### config.mk
export PLATFORM = asap7
export DESIGN_NAME = multicycle_ctrl_fsm_flat
export DESIGN_NICKNAME = d
export VERILOG_FILES = /design/src/rtl/ctrl_pkg.sv /design/src/rtl/multicycle_ctrl_fsm_if.sv /design/src/rtl/ctrl_wait_cnt.sv /design/src/rtl/multicycle_ctrl_fsm.sv /design/src/flat_wrapper.sv
export SDC_FILE = /design/constraint.sdc
export NUM_CORES = 1
export LEC_CHECK = 0
export BUFFER_PORTS_ARGS = -buffer_cell BUFx2_ASAP7_75t_R
export CAP_MARGIN = 20
export CORE_MARGIN = 1
export CORE_UTILIZATION = 56
export CORNER = WC
export CTS_BUF_LIST = BUFx4_ASAP7_75t_R
export CTS_CLUSTER_DIAMETER = 10
export CTS_CLUSTER_SIZE = 25
export DETAILED_ROUTE_END_ITERATION = 12
export GPL_TIMING_DRIVEN = 0
export PLACE_DENSITY = 0.95
export SLEW_MARGIN = 40
export SYNTH_ARGS = -nofsm -noshare
export SYNTH_HDL_FRONTEND = slang
export SYNTH_SLANG_ARGS = --single-unit
### constraint.sdc
# times in ps, capacitances in fF
create_clock -name clk -period 1030 [get_ports clk]
set_input_delay 103 -clock clk [delete_from_list [all_inputs] [get_ports clk]]
set_output_delay 103 -clock clk [all_outputs]
set_load 5 [all_outputs]
### src/rtl/ctrl_pkg.sv
// Shared definitions for the multicycle CPU control FSM: state encoding,
// instruction decode constants, ALU op codes, mux select encodings and the
// packed control word the FSM drives toward the datapath.
// Honours OVERFLOW_TRAP_EN (adds the TRAP state when defined).
package ctrl_pkg;

    // Controller states; values are what state_dbg reports.
    typedef enum logic [4:0] {
        S_RST      = 5'd0,
        S_FETCH    = 5'd1,
        S_FETCH_W  = 5'd2,
        S_FETCH_L  = 5'd3,
        S_DECODE   = 5'd4,
        S_EXEC_R   = 5'd5,
        S_WB_R     = 5'd6,
        S_EXEC_I   = 5'd7,
        S_WB_I     = 5'd8,
        S_MEM_ADDR = 5'd9,
        S_MEM_RD   = 5'd10,
        S_MDR_LD   = 5'd11,
        S_WB_M     = 5'd12,
        S_MEM_WR   = 5'd13,
        S_BRANCH   = 5'd14,
        S_JUMP     = 5'd15
`ifdef OVERFLOW_TRAP_EN
        , S_TRAP   = 5'd16
`endif
    } state_t;

    // Primary opcodes (IR[31:26])
    localparam logic [5:0] OP_RTYPE = 6'h00;
    localparam logic [5:0] OP_J     = 6'h02;
    localparam logic [5:0] OP_BEQ   = 6'h04;
    localparam logic [5:0] OP_BNE   = 6'h05;
    localparam logic [5:0] OP_ADDI  = 6'h08;
    localparam logic [5:0] OP_LW    = 6'h23;
    localparam logic [5:0] OP_SW    = 6'h2B;

    // R-type function codes (IR[5:0])
    localparam logic [5:0] FN_ADD = 6'h20;
    localparam logic [5:0] FN_SUB = 6'h22;
    localparam logic [5:0] FN_AND = 6'h24;

    // ALU operation codes
    localparam logic [2:0] ULA_NOP = 3'b000;
    localparam logic [2:0] ULA_ADD = 3'b001;
    localparam logic [2:0] ULA_SUB = 3'b010;
    localparam logic [2:0] ULA_AND = 3'b011;

    // ALU A-input select
    localparam logic ULAA_PC = 1'b0;
    localparam logic ULAA_A  = 1'b1;

    // ALU B-input select
    localparam logic [1:0] ULAB_B       = 2'd0;
    localparam logic [1:0] ULAB_FOUR    = 2'd1;
    localparam logic [1:0] ULAB_SEXT    = 2'd2;
    localparam logic [1:0] ULAB_SEXT_SH = 2'd3;

    // Register-bank write address select
    localparam logic [1:0] WREG_RT = 2'd0;
    localparam logic [1:0] WREG_RD = 2'd1;
    localparam logic [1:0] WREG_29 = 2'd2;
    localparam logic [1:0] WREG_31 = 2'd3;

    // Register-bank write data select
    localparam logic [1:0] MTR_ALUOUT = 2'd0;
    localparam logic [1:0] MTR_MDR    = 2'd1;
    localparam logic [1:0] MTR_SP     = 2'd2;

    // Next-PC source select
    localparam logic [1:0] PCS_ULA    = 2'd0;
    localparam logic [1:0] PCS_ALUOUT = 2'd1;
    localparam logic [1:0] PCS_JUMP   = 2'd2;
    localparam logic [1:0] PCS_EXC    = 2'd3;

    // Everything the FSM drives except the debug state view
    typedef struct packed {
        logic       pc_w;
        logic       mem_w;
        logic       ir_w;
        logic       reg_w;
        logic       ab_w;
        logic       aluout_w;
        logic       mdr_w;
        logic       epc_w;
        logic [2:0] ula_c;
        logic       m_ulaa;
        logic [1:0] m_ulab;
        logic [1:0] m_wreg;
        logic [1:0] memtoreg;
        logic [1:0] pc_source;
        logic       i_or_d;
    } ctrl_out_t;

    // R-type funct to ALU op; ULA_NOP marks an unsupported funct
    function automatic logic [2:0] funct_to_ula(input logic [5:0] fn);
        logic [2:0] op;
        case (fn)
            FN_ADD:  op = ULA_ADD;
            FN_SUB:  op = ULA_SUB;
            FN_AND:  op = ULA_AND;
            default: op = ULA_NOP;
        endcase
        return op;
    endfunction

endpackage

### src/rtl/multicycle_ctrl_fsm_if.sv
// Control bundle between the multicycle FSM (master) and the datapath
// (slave): decoded instruction fields and ALU flags in, enables/selects out.
interface multicycle_ctrl_fsm_if;
    logic [5:0] OPCODE;
    logic [5:0] funct;
    logic       Of;
    logic       Zr;
    logic       PC_w;
    logic       MEM_w;
    logic       IR_w;
    logic       Reg_w;
    logic       AB_w;
    logic       aluOut_w;
    logic       MDR_w;
    logic       EPC_w;
    logic [2:0] ULA_c;
    logic       M_ULAA;
    logic [1:0] M_ULAB;
    logic [1:0] M_WREG;
    logic [1:0] MemtoReg;
    logic [1:0] PC_source;
    logic       i_or_d;
    logic [4:0] state_dbg;

    modport master (
        input  OPCODE, funct, Of, Zr,
        output PC_w, MEM_w, IR_w, Reg_w, AB_w, aluOut_w, MDR_w, EPC_w,
               ULA_c, M_ULAA, M_ULAB, M_WREG, MemtoReg, PC_source, i_or_d,
               state_dbg
    );

    modport slave (
        output OPCODE, funct, Of, Zr,
        input  PC_w, MEM_w, IR_w, Reg_w, AB_w, aluOut_w, MDR_w, EPC_w,
               ULA_c, M_ULAA, M_ULAB, M_WREG, MemtoReg, PC_source, i_or_d,
               state_dbg
    );
endinterface

### src/rtl/ctrl_wait_cnt.sv
// Loadable down-counter timing the memory wait states. Loaded with
// (cycles-1) on every state change; o_done is high on the last cycle.
module ctrl_wait_cnt #(
    parameter int W = 2
) (
    input  logic         clk,
    input  logic         reset,
    input  logic         i_load,
    input  logic [W-1:0] i_load_val,
    output logic         o_done
);
    logic [W-1:0] r_cnt;

    // Reload on state change, otherwise count down and park at zero
    always_ff @(posedge clk) begin
        if (reset) begin
            r_cnt <= '0;
        end else if (i_load) begin
            r_cnt <= i_load_val;
        end else if (r_cnt != '0) begin
            r_cnt <= r_cnt - W'(1);
        end
    end

    assign o_done = (r_cnt == '0);
endmodule

### src/rtl/multicycle_ctrl_fsm.sv
// Moore control FSM for the multicycle CPU datapath (add, sub, and, addi,
// lw, sw, beq, bne, j). Outputs depend on the current state, plus funct in
// EXEC_R and OPCODE/Zr in BRANCH. All outputs are forced low while reset
// is high so an aborted instruction never fires a write.
// Optional feature macro: OVERFLOW_TRAP_EN (overflow in add/sub/addi
// diverts to TRAP, which saves EPC and jumps to the exception vector).
module multicycle_ctrl_fsm
    import ctrl_pkg::*;
#(
    parameter int MEM_WAIT = 2,     // memory latency in cycles, 1..3
    parameter int SP_INIT  = 227    // stack pointer loaded into r29 in RST
) (
    input  logic                     clk,
    input  logic                     reset,
    multicycle_ctrl_fsm_if.master    bus
);
    // SP_INIT is consumed by the datapath's MemtoReg=2 source; the FSM only
    // selects it, so the value is carried here to keep one parameter set.
    localparam int SP_INIT_UNUSED = SP_INIT;

    // Counter preloads (cycles in state minus one)
    localparam logic [1:0] FETCH_W_LOAD = 2'(MEM_WAIT - 1);
    localparam logic [1:0] MEM_RD_LOAD  = 2'(MEM_WAIT);

    state_t     r_state;
    state_t     w_state_next;
    ctrl_out_t  w_out;
    ctrl_out_t  w_out_gated;
    logic [1:0] w_wait_load;
    logic       w_wait_done;
    logic       w_branch_taken;
    logic       w_funct_known;

    assign w_funct_known  = (funct_to_ula(bus.funct) != ULA_NOP);
    assign w_branch_taken = ((bus.OPCODE == OP_BEQ) &&  bus.Zr) ||
                            ((bus.OPCODE == OP_BNE) && !bus.Zr);

`ifndef OVERFLOW_TRAP_EN
    logic w_unused_of;
    assign w_unused_of = bus.Of;
`endif

    // Pick the counter preload for whichever wait state is being entered
    always_comb begin
        w_wait_load = 2'd0;
        if (w_state_next == S_FETCH_W) begin
            w_wait_load = FETCH_W_LOAD;
        end else if (w_state_next == S_MEM_RD) begin
            w_wait_load = MEM_RD_LOAD;
        end
    end

    ctrl_wait_cnt #(.W(2)) u_wait_cnt (
        .clk        (clk),
        .reset      (reset),
        .i_load     (w_state_next != r_state),
        .i_load_val (w_wait_load),
        .o_done     (w_wait_done)
    );

    // State register
    always_ff @(posedge clk) begin
        if (reset) begin
            r_state <= S_RST;
        end else begin
            r_state <= w_state_next;
        end
    end

    // Next-state logic: instruction sequencing and decode dispatch
    always_comb begin
        w_state_next = r_state;
        case (r_state)
            S_RST:     w_state_next = S_FETCH;
            S_FETCH:   w_state_next = S_FETCH_W;
            S_FETCH_W: if (w_wait_done) w_state_next = S_FETCH_L;
            S_FETCH_L: w_state_next = S_DECODE;
            S_DECODE: begin
                case (bus.OPCODE)
                    OP_RTYPE:      w_state_next = S_EXEC_R;
                    OP_ADDI:       w_state_next = S_EXEC_I;
                    OP_LW, OP_SW:  w_state_next = S_MEM_ADDR;
                    OP_BEQ, OP_BNE: w_state_next = S_BRANCH;
                    OP_J:          w_state_next = S_JUMP;
                    default:       w_state_next = S_FETCH;
                endcase
            end
            S_EXEC_R: begin
                if (!w_funct_known) begin
                    w_state_next = S_FETCH;
`ifdef OVERFLOW_TRAP_EN
                end else if (bus.Of && ((bus.funct == FN_ADD) || (bus.funct == FN_SUB))) begin
                    w_state_next = S_TRAP;
`endif
                end else begin
                    w_state_next = S_WB_R;
                end
            end
            S_EXEC_I: begin
`ifdef OVERFLOW_TRAP_EN
                w_state_next = bus.Of ? S_TRAP : S_WB_I;
`else
                w_state_next = S_WB_I;
`endif
            end
            S_MEM_ADDR: w_state_next = (bus.OPCODE == OP_LW) ? S_MEM_RD : S_MEM_WR;
            S_MEM_RD:   if (w_wait_done) w_state_next = S_MDR_LD;
            S_MDR_LD:   w_state_next = S_WB_M;
            default:    w_state_next = S_FETCH;
        endcase
    end

    // Output decode: every field not set for a state stays 0
    always_comb begin
        w_out = '0;
        case (r_state)
            S_RST: begin
                w_out.reg_w    = 1'b1;
                w_out.m_wreg   = WREG_29;
                w_out.memtoreg = MTR_SP;
            end
            S_FETCH, S_FETCH_W: begin
                w_out.i_or_d = 1'b0;
                w_out.m_ulaa = ULAA_PC;
                w_out.m_ulab = ULAB_FOUR;
                w_out.ula_c  = ULA_ADD;
            end
            S_FETCH_L: begin
                w_out.ir_w      = 1'b1;
                w_out.pc_w      = 1'b1;
                w_out.pc_source = PCS_ULA;
            end
            S_DECODE: begin
                w_out.ab_w     = 1'b1;
                w_out.aluout_w = 1'b1;
                w_out.m_ulaa   = ULAA_PC;
                w_out.m_ulab   = ULAB_SEXT_SH;
                w_out.ula_c    = ULA_ADD;
            end
            S_EXEC_R: begin
                w_out.m_ulaa   = ULAA_A;
                w_out.m_ulab   = ULAB_B;
                w_out.aluout_w = 1'b1;
                w_out.ula_c    = funct_to_ula(bus.funct);
            end
            S_WB_R: begin
                w_out.reg_w    = 1'b1;
                w_out.m_wreg   = WREG_RD;
                w_out.memtoreg = MTR_ALUOUT;
            end
            S_EXEC_I, S_MEM_ADDR: begin
                w_out.m_ulaa   = ULAA_A;
                w_out.m_ulab   = ULAB_SEXT;
                w_out.ula_c    = ULA_ADD;
                w_out.aluout_w = 1'b1;
            end
            S_WB_I: begin
                w_out.reg_w    = 1'b1;
                w_out.m_wreg   = WREG_RT;
                w_out.memtoreg = MTR_ALUOUT;
            end
            S_MEM_RD: w_out.i_or_d = 1'b1;
            S_MDR_LD: w_out.mdr_w  = 1'b1;
            S_WB_M: begin
                w_out.reg_w    = 1'b1;
                w_out.m_wreg   = WREG_RT;
                w_out.memtoreg = MTR_MDR;
            end
            S_MEM_WR: begin
                w_out.i_or_d = 1'b1;
                w_out.mem_w  = 1'b1;
            end
            S_BRANCH: begin
                w_out.m_ulaa = ULAA_A;
                w_out.m_ulab = ULAB_B;
                w_out.ula_c  = ULA_SUB;
                if (w_branch_taken) begin
                    w_out.pc_w      = 1'b1;
                    w_out.pc_source = PCS_ALUOUT;
                end
            end
            S_JUMP: begin
                w_out.pc_w      = 1'b1;
                w_out.pc_source = PCS_JUMP;
            end
`ifdef OVERFLOW_TRAP_EN
            S_TRAP: begin
                w_out.epc_w     = 1'b1;
                w_out.m_ulaa    = ULAA_PC;
                w_out.m_ulab    = ULAB_FOUR;
                w_out.ula_c     = ULA_SUB;
                w_out.pc_w      = 1'b1;
                w_out.pc_source = PCS_EXC;
            end
`endif
            default: w_out = '0;
        endcase
    end

    // Reset suppresses every enable immediately, aborting the instruction
    assign w_out_gated = reset ? '0 : w_out;

    assign bus.PC_w      = w_out_gated.pc_w;
    assign bus.MEM_w     = w_out_gated.mem_w;
    assign bus.IR_w      = w_out_gated.ir_w;
    assign bus.Reg_w     = w_out_gated.reg_w;
    assign bus.AB_w      = w_out_gated.ab_w;
    assign bus.aluOut_w  = w_out_gated.aluout_w;
    assign bus.MDR_w     = w_out_gated.mdr_w;
    assign bus.EPC_w     = w_out_gated.epc_w;
    assign bus.ULA_c     = w_out_gated.ula_c;
    assign bus.M_ULAA    = w_out_gated.m_ulaa;
    assign bus.M_ULAB    = w_out_gated.m_ulab;
    assign bus.M_WREG    = w_out_gated.m_wreg;
    assign bus.MemtoReg  = w_out_gated.memtoreg;
    assign bus.PC_source = w_out_gated.pc_source;
    assign bus.i_or_d    = w_out_gated.i_or_d;
    assign bus.state_dbg = r_state;
endmodule

### src/flat_wrapper.sv
// flat-port wrapper written by rule: the top's interface ports become plain ports
module multicycle_ctrl_fsm_flat import ctrl_pkg::*;
#(
    parameter int MEM_WAIT = 2,                                      
    parameter int SP_INIT  = 227                                           
)
  (clk, reset, bus_OPCODE, bus_funct, bus_Of, bus_Zr, bus_PC_w, bus_MEM_w, bus_IR_w, bus_Reg_w, bus_AB_w, bus_aluOut_w, bus_MDR_w, bus_EPC_w, bus_ULA_c, bus_M_ULAA, bus_M_ULAB, bus_M_WREG, bus_MemtoReg, bus_PC_source, bus_i_or_d, bus_state_dbg);
  multicycle_ctrl_fsm_if bus_i ();
  input  logic clk;
  input  logic reset;
  input wire logic [$bits(bus_i.OPCODE)-1:0] bus_OPCODE;
  input wire logic [$bits(bus_i.funct)-1:0] bus_funct;
  input wire logic [$bits(bus_i.Of)-1:0] bus_Of;
  input wire logic [$bits(bus_i.Zr)-1:0] bus_Zr;
  output wire logic [$bits(bus_i.PC_w)-1:0] bus_PC_w;
  output wire logic [$bits(bus_i.MEM_w)-1:0] bus_MEM_w;
  output wire logic [$bits(bus_i.IR_w)-1:0] bus_IR_w;
  output wire logic [$bits(bus_i.Reg_w)-1:0] bus_Reg_w;
  output wire logic [$bits(bus_i.AB_w)-1:0] bus_AB_w;
  output wire logic [$bits(bus_i.aluOut_w)-1:0] bus_aluOut_w;
  output wire logic [$bits(bus_i.MDR_w)-1:0] bus_MDR_w;
  output wire logic [$bits(bus_i.EPC_w)-1:0] bus_EPC_w;
  output wire logic [$bits(bus_i.ULA_c)-1:0] bus_ULA_c;
  output wire logic [$bits(bus_i.M_ULAA)-1:0] bus_M_ULAA;
  output wire logic [$bits(bus_i.M_ULAB)-1:0] bus_M_ULAB;
  output wire logic [$bits(bus_i.M_WREG)-1:0] bus_M_WREG;
  output wire logic [$bits(bus_i.MemtoReg)-1:0] bus_MemtoReg;
  output wire logic [$bits(bus_i.PC_source)-1:0] bus_PC_source;
  output wire logic [$bits(bus_i.i_or_d)-1:0] bus_i_or_d;
  output wire logic [$bits(bus_i.state_dbg)-1:0] bus_state_dbg;
  assign bus_i.OPCODE = bus_OPCODE;
  assign bus_i.funct = bus_funct;
  assign bus_i.Of = bus_Of;
  assign bus_i.Zr = bus_Zr;
  assign bus_PC_w = bus_i.PC_w;
  assign bus_MEM_w = bus_i.MEM_w;
  assign bus_IR_w = bus_i.IR_w;
  assign bus_Reg_w = bus_i.Reg_w;
  assign bus_AB_w = bus_i.AB_w;
  assign bus_aluOut_w = bus_i.aluOut_w;
  assign bus_MDR_w = bus_i.MDR_w;
  assign bus_EPC_w = bus_i.EPC_w;
  assign bus_ULA_c = bus_i.ULA_c;
  assign bus_M_ULAA = bus_i.M_ULAA;
  assign bus_M_ULAB = bus_i.M_ULAB;
  assign bus_M_WREG = bus_i.M_WREG;
  assign bus_MemtoReg = bus_i.MemtoReg;
  assign bus_PC_source = bus_i.PC_source;
  assign bus_i_or_d = bus_i.i_or_d;
  assign bus_state_dbg = bus_i.state_dbg;
  multicycle_ctrl_fsm #(.MEM_WAIT(MEM_WAIT), .SP_INIT(SP_INIT)) u_core (.clk(clk), .reset(reset), .bus(bus_i));
endmodule
==> run_results.csv, run 1 <==
group,metric,value,unit
outcome,outcome,"completed",
pwr,ir_drop,0.00178,V
routing,drt_iter0_drc,39,
worst_setup_path,r2r_start,"u_core.bus.state_dbg[2]$_SDFF_PP0_",
hold_path,hold_path.class,"in -> reg",
routing,wl_per_cell,1.62,µm
cts,cts_setup_buffers,0,
floorplanning,die_h,7.16,µm
worst_setup_path,endpoint_kind,"output port",
flow_run,cap_violations,0,
timing,setup_viol,0,
cts,clock-sinks,6,
worst_setup_path,cp_max_fo,10,
synth,synth.distinct_cells,32,
worst_setup_path,r2r_end,"u_core.u_wait_cnt.r_cnt[0]$_SDFF_PP0_",
routing,ant_nets,0,
routing,dr_wl_m3,180,µm
cts,cts_tree,"built",
synth,ys_seq_elements,6,
routing,wl_m4,35,µm
timing,rsz0062_at_grt,"no",
synth,yosysTopAreaCell,"DFFHQNx1",
synth,netlist_area,14.9,µm²
layout,diodes,0,
worst_setup_path,arrival,448,ps
timing,finalHoldViolCount,0,
pwr,p_per_area,1520,nW/µm²
routing,routed_wl,352,µm
timing,fin_worst_skew,1.73,ps
cts,clk_latency,64,ps
cts,root_buffer,"BUFx4",
timing,finalHoldWorstSlack,85.2,ps
worst_setup_path,crit_required,927,ps
routing,vias_per_cell,6.88,
timing,max_slew_margin,0.709,
hold_path,hp-start,"reset",
worst_setup_path,r2r_slack,597,ps
place,port-buffer-count,35,
timing,report.final.slew_viol_count,0,
cts,cts_buffer_depth,2,
floorplanning,rows,18,
pwr,p_leak,256,nW
cts,ctsResizeCount,0,
routing,drc,0,
synth,ys_top_cells_by_count,"NAND2x1 (13), NOR2x1 (13), AND2x2 (12), AND3x1 (10), BUFx2 (9)",
layout,layout.nets,199,
timing,finalCritPeriodShare,0.535,
floorplanning,die-area,51.2,µm²
global_route,grt_usage,0.0848,
synth,seq_area_frac_synth,0.118,
global_route,grt-ovfl-total,0,
cts,clk_pin_slew,17,ps
synth,avgSynthCellArea,0.106,µm²
hold_path,min_to,"u_core.bus.state_dbg[1]$_SDFF_PP0_",
worst_setup_path,reg2reg_depth,6,
timing,worstMarginPinSlew,93.2,ps
synth,ys_async_sr_fraction,0,
global_route,grt_first_pass_wirelength,579,µm
synth,ys.flop_type,"DFFHQNx1",
cts,cts_buffers,3,
floorplanning,start_util,0.603,
global_route,grt_pass1_vias,1439,
synth,synthCells,141,
cts,postCtsHoldBufs,0,
routing,vias,1494,
floorplanning,core_area,24.7,µm²
timing,clock.fmax,1810,MHz
timing,final.setup.tns,0,ps
routing,drt_pass1_iterations,2,
synth,netlist.area_leader.share,0.118,
hold_path,holdPathStages,2,
floorplanning,die_x,7.16,µm
floorplanning,io-pin-count,42,
layout,drive_gt1_frac,0.481,
synth,ys_warn_count,1,
timing,period_needed,551,ps
synth,synthTopCellsByArea,"DFFHQNx1 (12%), NAND2x1 (7.6%), NOR2x1 (7.6%)",
place,hpwlAfterDp,297,µm
global_route,grt_max_degree,11,
cts,ctsHtreeMaxLevel,1,
worst_setup_path,start_kind,"flip-flop",
worst_setup_path,crit_type,"reg -> out",
place,gp_congestion,0.499,
routing,wl_m2,117,µm
layout,areaGrowthSynthToFinish,26.8,%
[critical path: stages, from the launching register on]
cell and delay [ps]:
DFFHQNx1 104, BUFx2 67, NAND2x1 34, OR3x1 56, OA211x2 61, NOR2x1 16, BUFx2 44
[cells by family after synthesis]
kind of cell | after synthesis | share of synthesized area
and+or+nand+nor | 70 | 0.444
AOI/OAI and AO/OA | 37 | 0.304
buffers and inverters | 25 | 0.111
DFF | 6 | 0.118
xor gates and xnor gates | 2 | 0.0215
other | 1 | 0.00294
[state kept, by name (all words and copies together) (netlist names)]
register	count
u_core.bus.state_dbg	4
u_core.u_wait_cnt.r_cnt	2
[how the worst max path moves through the flow]
stage	to	slack, ps	from
2_1_floorplan	bus_PC_w	512	reset
3_3_place_gp	bus_PC_w	520	reset
3_5_place_dp	bus_PC_w	518	reset
4_1_cts	bus_ULA_c[0]	482	u_core.bus.state_dbg[3]$_SDFF_PP0_
5_1_grt	bus_ULA_c[0]	472	u_core.bus.state_dbg[3]$_SDFF_PP0_
6_report	bus_ULA_c[0]	479	u_core.bus.state_dbg[3]$_SDFF_PP0_
[stage by stage]
step / instance area [µm²] / power [mW] / utilization / cells / worst slack, ps
global placement: 18.6 / 0.0227 / 0.753 / 214 / 520
floorplan: 15.0 / 0.0198 / - / 143 / 512
CTS: 18.9 / 0.0288 / 0.765 / 217 / 482
detailed placement: 18.6 / 0.0230 / 0.753 / 214 / 518
finish: 18.9 / 0.0288 / 0.765 / 217 / 479
global route: 18.9 / 0.0297 / 0.765 / 217 / 472
[routing by layer]
layer	GRT usage	share of wire	vias to the layer above
M2	0.168	0.33	760
M4	0.0273	0.099	32
M7	0	0	-
M1	-	-	576
M5	0.0279	0.054	0
M6	0	0	0
M3	0.186	0.51	126
[final cells by class]
cell class,instances,area [µm²]
Buffer,12,0.977
Timing Repair Buffer,35,2.55
Tap cell,36,1.05
Inverter,13,0.671
Multi-Input combinational cell,109,11.4
Tie cell,3,0.131
Clock buffer,3,0.306
Fill cell,129,5.79
Sequential cell,6,1.75
[layout by cell type (no fill, tap or decap)]
cell      synthesis  routed
NOR2x1           13      13
AO32x1            2       2
INVx4             1       1
OAI22x1           1       1
AO31x2            2       2
AOI22x1           1       1
OR2x2             1       1
OR3x1             7       7
OR4x1             3       3
INVx2             4       4
BUFx6f            1       1
AO211x2           1       1
AOI21x1           5       5
NOR3x1            1       1
AND2x2           12      12
AND4x1            7       7
INVx1             8       8
AND5x2            1       1
BUFx2             9      44
BUFx3             2       2
AO221x1           1       1
TIELOx1           1       3
NAND2x1          13      13
OA21x2            8       8
OA211x2           5       5
XOR2x2            2       2
OAI21x1           1       1
BUFx4             0       3
DFFHQNx1          6       6
AO21x1            8       8
OR5x1             2       2
AOI211x1          2       2
AND3x1           10      10
[power by group]
part	leakage, nW	switching, mW	total [mW]	internal [mW]
logic	235	0.00916	0.0160	0.00662
clock network	4.95	0.00180	0.00586	0.00406
registers	16.3	0.000447	0.00692	0.00645
total	256	0.0114	0.0288	0.0171
Note: power is estimated with default switching activity, not from simulation.
==> run 2: changes to the inputs <==
--- a/config.mk
+++ b/config.mk
@@ -5,10 +5,11 @@
 export SDC_FILE = /design/constraint.sdc
 export NUM_CORES = 1
 export LEC_CHECK = 0
+export ABC_AREA = 1
 export BUFFER_PORTS_ARGS = -buffer_cell BUFx2_ASAP7_75t_R
 export CAP_MARGIN = 20
 export CORE_MARGIN = 1
-export CORE_UTILIZATION = 56
+export CORE_UTILIZATION = 53
 export CORNER = WC
 export CTS_BUF_LIST = BUFx4_ASAP7_75t_R
 export CTS_CLUSTER_DIAMETER = 10
==> constraint.sdc (replaced) <==
# times in ps, capacitances in fF
create_clock -name clk -period 580 [get_ports clk]
set_input_delay 58 -clock clk [delete_from_list [all_inputs] [get_ports clk]]
set_output_delay 58 -clock clk [all_outputs]
set_load 5 [all_outputs]
==> run_results.csv, run 2 <==
group,metric,value,unit
layout,fillCellCount,177,
global_route,grt_pass1_vias,1306,
global_route,grt-ovfl-total,0,
place,place_ws,144,ps
routing,drt_iter0_drc,22,
worst_setup_path,start_kind,"flip-flop",
floorplanning,core_area,29.5,µm²
synth,yosysTopAreaCell,"DFFHQNx1",
layout,layout.nets,213,
layout,final_cell_mix,"BUFx2 (42), INVx1 (25), NOR2x1 (17)",
synth,seq_area_frac_synth,0.108,
pwr,p_leak,287,nW
floorplanning,io-pin-count,42,
routing,ant_nets,0,
pwr,ir_drop,0.00268,V
timing,final.setup.tns,0,ps
timing,rsz0062_at_grt,"no",
timing,report.final.slew_viol_count,0,
cts,ctsHtreeMaxLevel,1,
layout,layout_commonest_cell,"BUFx2",
global_route,grt_first_pass_wirelength,551,µm
synth,synthTopCellsByArea,"DFFHQNx1 (11%), NOR2x1 (9.2%), NAND3x1 (7.9%)",
synth,ys_seq_elements,6,
layout,largest_reg_flops,4,
cts,clk_latency,64,ps
cts,cts_buffers,3,
routing,drt_pass1_iterations,2,
routing,routed_wl,319,µm
cts,clock-sinks,6,
timing,fin_ws,79.1,ps
floorplanning,rows,20,
routing,wl_per_cell,1.36,µm
worst_setup_path,endpoint_kind,"output port",
synth,ys_warn_count,1,
worst_setup_path,path_common_cell,"NOR2x1",
place,port-buffer-count,36,
flow_run,cap_violations,0,
layout,fin_area,20.4,µm²
routing,dr.max_layer_used,"M5",
cts,cts_buffer_depth,2,
worst_setup_path,path_cells,"NOR2x1, NAND2x2, AND2x4, NOR2x1, AO221x1, BUFx2",
synth,synthCells,154,
synth,netlist_area,16.2,µm²
cts,clk_pin_slew,17,ps
synth,yosysMostFrequentCell,"INVx1",
worst_setup_path,cp_slowest_cell,"DFFHQNx1",
cts,postCtsHoldBufs,0,
synth,ys.flop_type,"DFFHQNx1",
outcome,outcome,"completed",
pwr,p_per_area,4490,nW/µm²
place,gp_congestion,0.491,
worst_setup_path,crit_type,"reg -> out",
worst_setup_path,arrival,443,ps
timing,max_slew_margin,0.626,
timing,finalCritPeriodShare,0.864,
routing,dr_wl_m3,167,µm
timing,setup_viol,0,
place,hpwlAfterDp,290,µm
floorplanning,die_h,7.53,µm
synth,ys_async_sr_fraction,0,
routing,wl_m4,26,µm
routing,vias_per_cell,5.60,
floorplanning,die_x,7.53,µm
cts,root_buffer,"BUFx4",
floorplanning,die-area,56.6,µm²
layout,drive_gt1_frac,0.421,
timing,clock.fmax,2000,MHz
floorplanning,start_util,0.550,
synth,avgSynthCellArea,0.105,µm²
global_route,grt_usage,0.0733,
layout,diodes,0,
cts,ctsResizeCount,0,
timing,fin_worst_skew,1.26,ps
worst_setup_path,cp_max_fo,5,
routing,wl_m2,112,µm
global_route,grt_max_degree,11,
place,placed_cell_area,20.1,µm²
pwr,power,91.5,µW
timing,finalHoldViolCount,0,
timing,period_needed,501,ps
layout,areaGrowthSynthToFinish,25.9,%
cts,cts_setup_buffers,0,
routing,drc,0,
cts,cts_tree,"built",
hold_path,hold_path.class,"in -> reg",
worst_setup_path,path_buf_inv,1,
worst_setup_path,crit_required,522,ps
worst_setup_path,critPathMaxStageDelay,123,ps
synth,synth.distinct_cells,28,
timing,worstMarginPinSlew,120,ps
routing,vias,1316,
worst_setup_path,crit_family,"simple AND/OR/NAND/NOR gates",
synth,ys_top_cells_by_count,"INVx1 (25), NOR2x1 (17), NAND2x1 (13), AND3x1 (11), AND2x2 (10)",
synth,netlist.area_leader.share,0.108,
[run 2: changes by cell type in the layout (fill, tap and decap cells not counted), sizes merged, moves of 6 or more]
cell | before | now
NAND3 | 0 | 8
AND4 | 7 | 1
NOR2 | 13 | 23
OAI21 | 1 | 8
INV | 13 | 29
[run 2: final cells by class]
class	count	area, µm²	area share
buffer	8	0.729	0.0358
inverter	29	1.50	0.0737
timing repair buffer	36	2.62	0.129
tie	3	0.131	0.00644
multi-input combinational	110	12.2	0.597
clock buffer	3	0.306	0.0150
tap	40	1.17	0.0573
sequential	6	1.75	0.0859
[run 2: worst register-to-register path: stages, from the launching register on]
cell,delay (ps)
DFFHQNx1,123
NOR2x1,71
NAND2x2,37
AND2x4,37
NAND2x2,18
OAI21x1,30
NOR3x1,32
NOR2x2,26
NAND3x1,20
AOI21x1,20
[run 2: metrics by stage]
stage | std cells | util | hold WS, ps
finish | 235 | 0.692 | 34.5
global route | 235 | 0.692 | 36.0
CTS | 235 | 0.692 | 34.8
detailed placement | 232 | 0.681 | 104
global placement | 232 | 0.681 | 103
floorplan | 156 | - | 89.8
[run 2: final timing paths]
kind | startpoint | to | slack [ps] | depth (start not counted)
worst min register to register | u_core.u_wait_cnt.r_cnt[0]$_SDFF_PP0_ | u_core.u_wait_cnt.r_cnt[0]$_SDFF_PP0_ | 122 | 2
worst max-delay path | u_core.bus.state_dbg[1]$_SDFF_PP0_ | bus_ULA_c[0] | 79 | 6
worst max register to register | u_core.bus.state_dbg[1]$_SDFF_PP0_ | u_core.u_wait_cnt.r_cnt[0]$_SDFF_PP0_ | 145 | 9
worst min-delay path | reset | u_core.u_wait_cnt.r_cnt[1]$_SDFF_PP0_ | 35 | 2
[run 2: logic make-up after synthesis]
family | count (synthesis) | synth area share
other cells | 1 | 0.00270
buf+inv | 37 | 0.138
simple gates | 78 | 0.519
flops | 6 | 0.108
xor+xnor | 2 | 0.0198
compound gates | 30 | 0.213
[run 2: where the power goes]
group / switching (mW) / internal (mW) / total [mW]
sequential: 0.00377 / 0.0150 / 0.0188
combinational: 0.0365 / 0.0254 / 0.0621
clock: 0.00332 / 0.00721 / 0.0105
total: 0.0435 / 0.0477 / 0.0915
[run 2: routing by layer]
| layer | up-vias | track usage |
|---|---|---|
| M1 | 565 | - |
| M2 | 661 | 0.145 |
| M3 | 69 | 0.170 |
| M4 | 21 | 0.0151 |
| M5 | 0 | 0.0213 |
| M6 | 0 | 0 |
| M7 | - | 0 |
==> run 3: changes to the inputs <==
--- a/config.mk
+++ b/config.mk
@@ -6,7 +6,7 @@
 export NUM_CORES = 1
 export LEC_CHECK = 0
 export ABC_AREA = 1
-export BUFFER_PORTS_ARGS = -buffer_cell BUFx2_ASAP7_75t_R
+export BUFFER_PORTS_ARGS = -buffer_cell BUFx4_ASAP7_75t_R
 export CAP_MARGIN = 20
 export CORE_MARGIN = 1
 export CORE_UTILIZATION = 53
@@ -16,7 +16,7 @@
 export CTS_CLUSTER_SIZE = 25
 export DETAILED_ROUTE_END_ITERATION = 12
 export GPL_TIMING_DRIVEN = 0
-export PLACE_DENSITY = 0.95
+export PLACE_DENSITY = 0.83
 export SLEW_MARGIN = 40
 export SYNTH_ARGS = -nofsm -noshare
 export SYNTH_HDL_FRONTEND = slang
==> run_results.csv, run 3 (synthesis results as in run 2) <==
group,metric,value,unit
cts,clock-sinks,6,
floorplanning,die_x,7.53,µm
global_route,grt_max_degree,11,
worst_setup_path,crit_type,"reg -> out",
worst_setup_path,critPathMaxStageDelay,125,ps
timing,worstMarginPinSlew,121,ps
worst_setup_path,arrival,455,ps
routing,wl_per_cell,1.47,µm
routing,vias_per_cell,5.79,
routing,drc,0,
global_route,grt_usage,0.0768,
hold_path,holdPathStages,2,
layout,final_cell_mix,"BUFx4 (39), INVx1 (25), NOR2x1 (17)",
worst_setup_path,r2r_end,"u_core.u_wait_cnt.r_cnt[0]$_SDFF_PP0_",
routing,wl_m2,111,µm
hold_path,min_to,"u_core.bus.state_dbg[2]$_SDFF_PP0_",
worst_setup_path,r2r_slack,141,ps
timing,finalHoldViolCount,0,
pwr,power,95.3,µW
cts,root_buffer,"BUFx4",
global_route,grt_first_pass_wirelength,581,µm
layout,fillCellCount,162,
worst_setup_path,r2r_start,"u_core.bus.state_dbg[1]$_SDFF_PP0_",
place,port-buffer-count,36,
layout,final_util,0.727,
timing,clock.fmax,1950,MHz
cts,clk_latency,65,ps
timing,final.setup.tns,0,ps
hold_path,hp-start,"reset",
worst_setup_path,cp_max_fo,5,
routing,drt_pass1_iterations,2,
routing,drt_iter0_drc,24,
cts,cts_tree,"built",
worst_setup_path,reg2reg_depth,9,
floorplanning,core_area,29.5,µm²
routing,wl_m4,24,µm
floorplanning,start_util,0.550,
pwr,p_leak,334,nW
timing,setup_viol,0,
pwr,p_per_area,4450,nW/µm²
layout,largest_reg_flops,4,
pwr,ir_drop,0.00315,V
flow_run,cap_violations,0,
global_route,grt-ovfl-total,0,
routing,dr_wl_m3,194,µm
timing,fin_worst_skew,1.73,ps
layout,areaGrowthSynthToFinish,32.3,%
cts,ctsHtreeMaxLevel,1,
worst_setup_path,cp_slowest_cell,"DFFHQNx1",
timing,report.final.slew_viol_count,0,
timing,finalCritPeriodShare,0.885,
layout,layout_commonest_cell,"BUFx4",
routing,ant_nets,0,
floorplanning,die_h,7.53,µm
floorplanning,die-area,56.6,µm²
layout,drive_gt1_frac,0.421,
worst_setup_path,path_cells,"NOR2x1, NAND2x2, AND2x4, NOR2x1, AO221x1, BUFx4",
routing,vias,1361,
worst_setup_path,path_common_cell,"NOR2x1",
global_route,grt_pass1_vias,1354,
timing,period_needed,513,ps
hold_path,hold_path.class,"in -> reg",
layout,layout.nets,213,
outcome,outcome,"completed",
timing,rsz0062_at_grt,"no",
timing,max_slew_margin,0.621,
worst_setup_path,endpoint_kind,"output port",
place,hpwlAfterDp,301,µm
cts,postCtsHoldBufs,0,
floorplanning,io-pin-count,42,
place,gp_congestion,0.475,
worst_setup_path,crit_required,522,ps
worst_setup_path,start_kind,"flip-flop",
cts,cts_buffer_depth,2,
cts,ctsResizeCount,0,
cts,cts_setup_buffers,0,
cts,cts_buffers,3,
layout,diodes,0,
routing,routed_wl,346,µm
floorplanning,rows,20,
cts,clk_pin_slew,18,ps
run 3: cell types whose count changed in the layout (fill, tap and decap cells not counted):
cell	before	now
BUFx4	3	39
BUFx2	42	6
run 3: worst max-delay path by stage:
stage,to,startpoint,slack (ps),cells past startpoint
finish,bus_ULA_c[0],u_core.bus.state_dbg[1]$_SDFF_PP0_,67,6
global route,bus_ULA_c[0],u_core.bus.state_dbg[1]$_SDFF_PP0_,59,6
CTS,bus_ULA_c[0],u_core.bus.state_dbg[1]$_SDFF_PP0_,69,6
detailed placement,bus_ULA_c[0],u_core.bus.state_dbg[1]$_SDFF_PP0_,141,6
global placement,bus_ULA_c[0],u_core.bus.state_dbg[1]$_SDFF_PP0_,143,6
floorplan,bus_PC_w,u_core.bus.state_dbg[1]$_SDFF_PP0_,127,6
run 3: area by class of cell:
cell class | instances | area (µm²) | area share
plain buffers | 8 | 0.729 | 0.0340
multi-input cells | 110 | 12.2 | 0.568
flip-flops and latches | 6 | 1.75 | 0.0817
repair buffers | 36 | 3.67 | 0.172
inverters | 29 | 1.50 | 0.0701
tie cells | 3 | 0.131 | 0.00613
well taps | 40 | 1.17 | 0.0545
clock buffers | 3 | 0.306 | 0.0143
run 3: through the flow:
stage	cell area, µm²	cells	setup WS (ps)	hold WS (ps)
after floorplan	16.3	156	127	89.8
after global placement	21.1	232	143	103
after detailed placement	21.1	232	141	103
after CTS	21.4	235	68.9	33.1
after global routing	21.4	235	58.6	35.8
final	21.4	235	66.5	33.0
run 3: layer usage:
layer | vias up | part of all wire | global-route usage
M7 | - | 0 | 0
M6 | 0 | 0 | 0
M5 | 0 | 0.043 | 0.0206
M4 | 24 | 0.069 | 0.0266
M3 | 57 | 0.56 | 0.189
M2 | 715 | 0.32 | 0.132
M1 | 565 | - | -
run 3: power by group:
group	switching (mW)	leakage (nW)	internal, mW
clock	0.00370	4.95	0.00722
sequential	0.00380	16.4	0.0150
combinational	0.0367	313	0.0286
run 3: critical path: cells and delay by family (launching register included):
family	cells	cell delay, ps
AO/OA/AOI/OAI	1	50
buffers and inverters	1	48
flip-flops	1	125
AND/OR/NAND/NOR	4	165
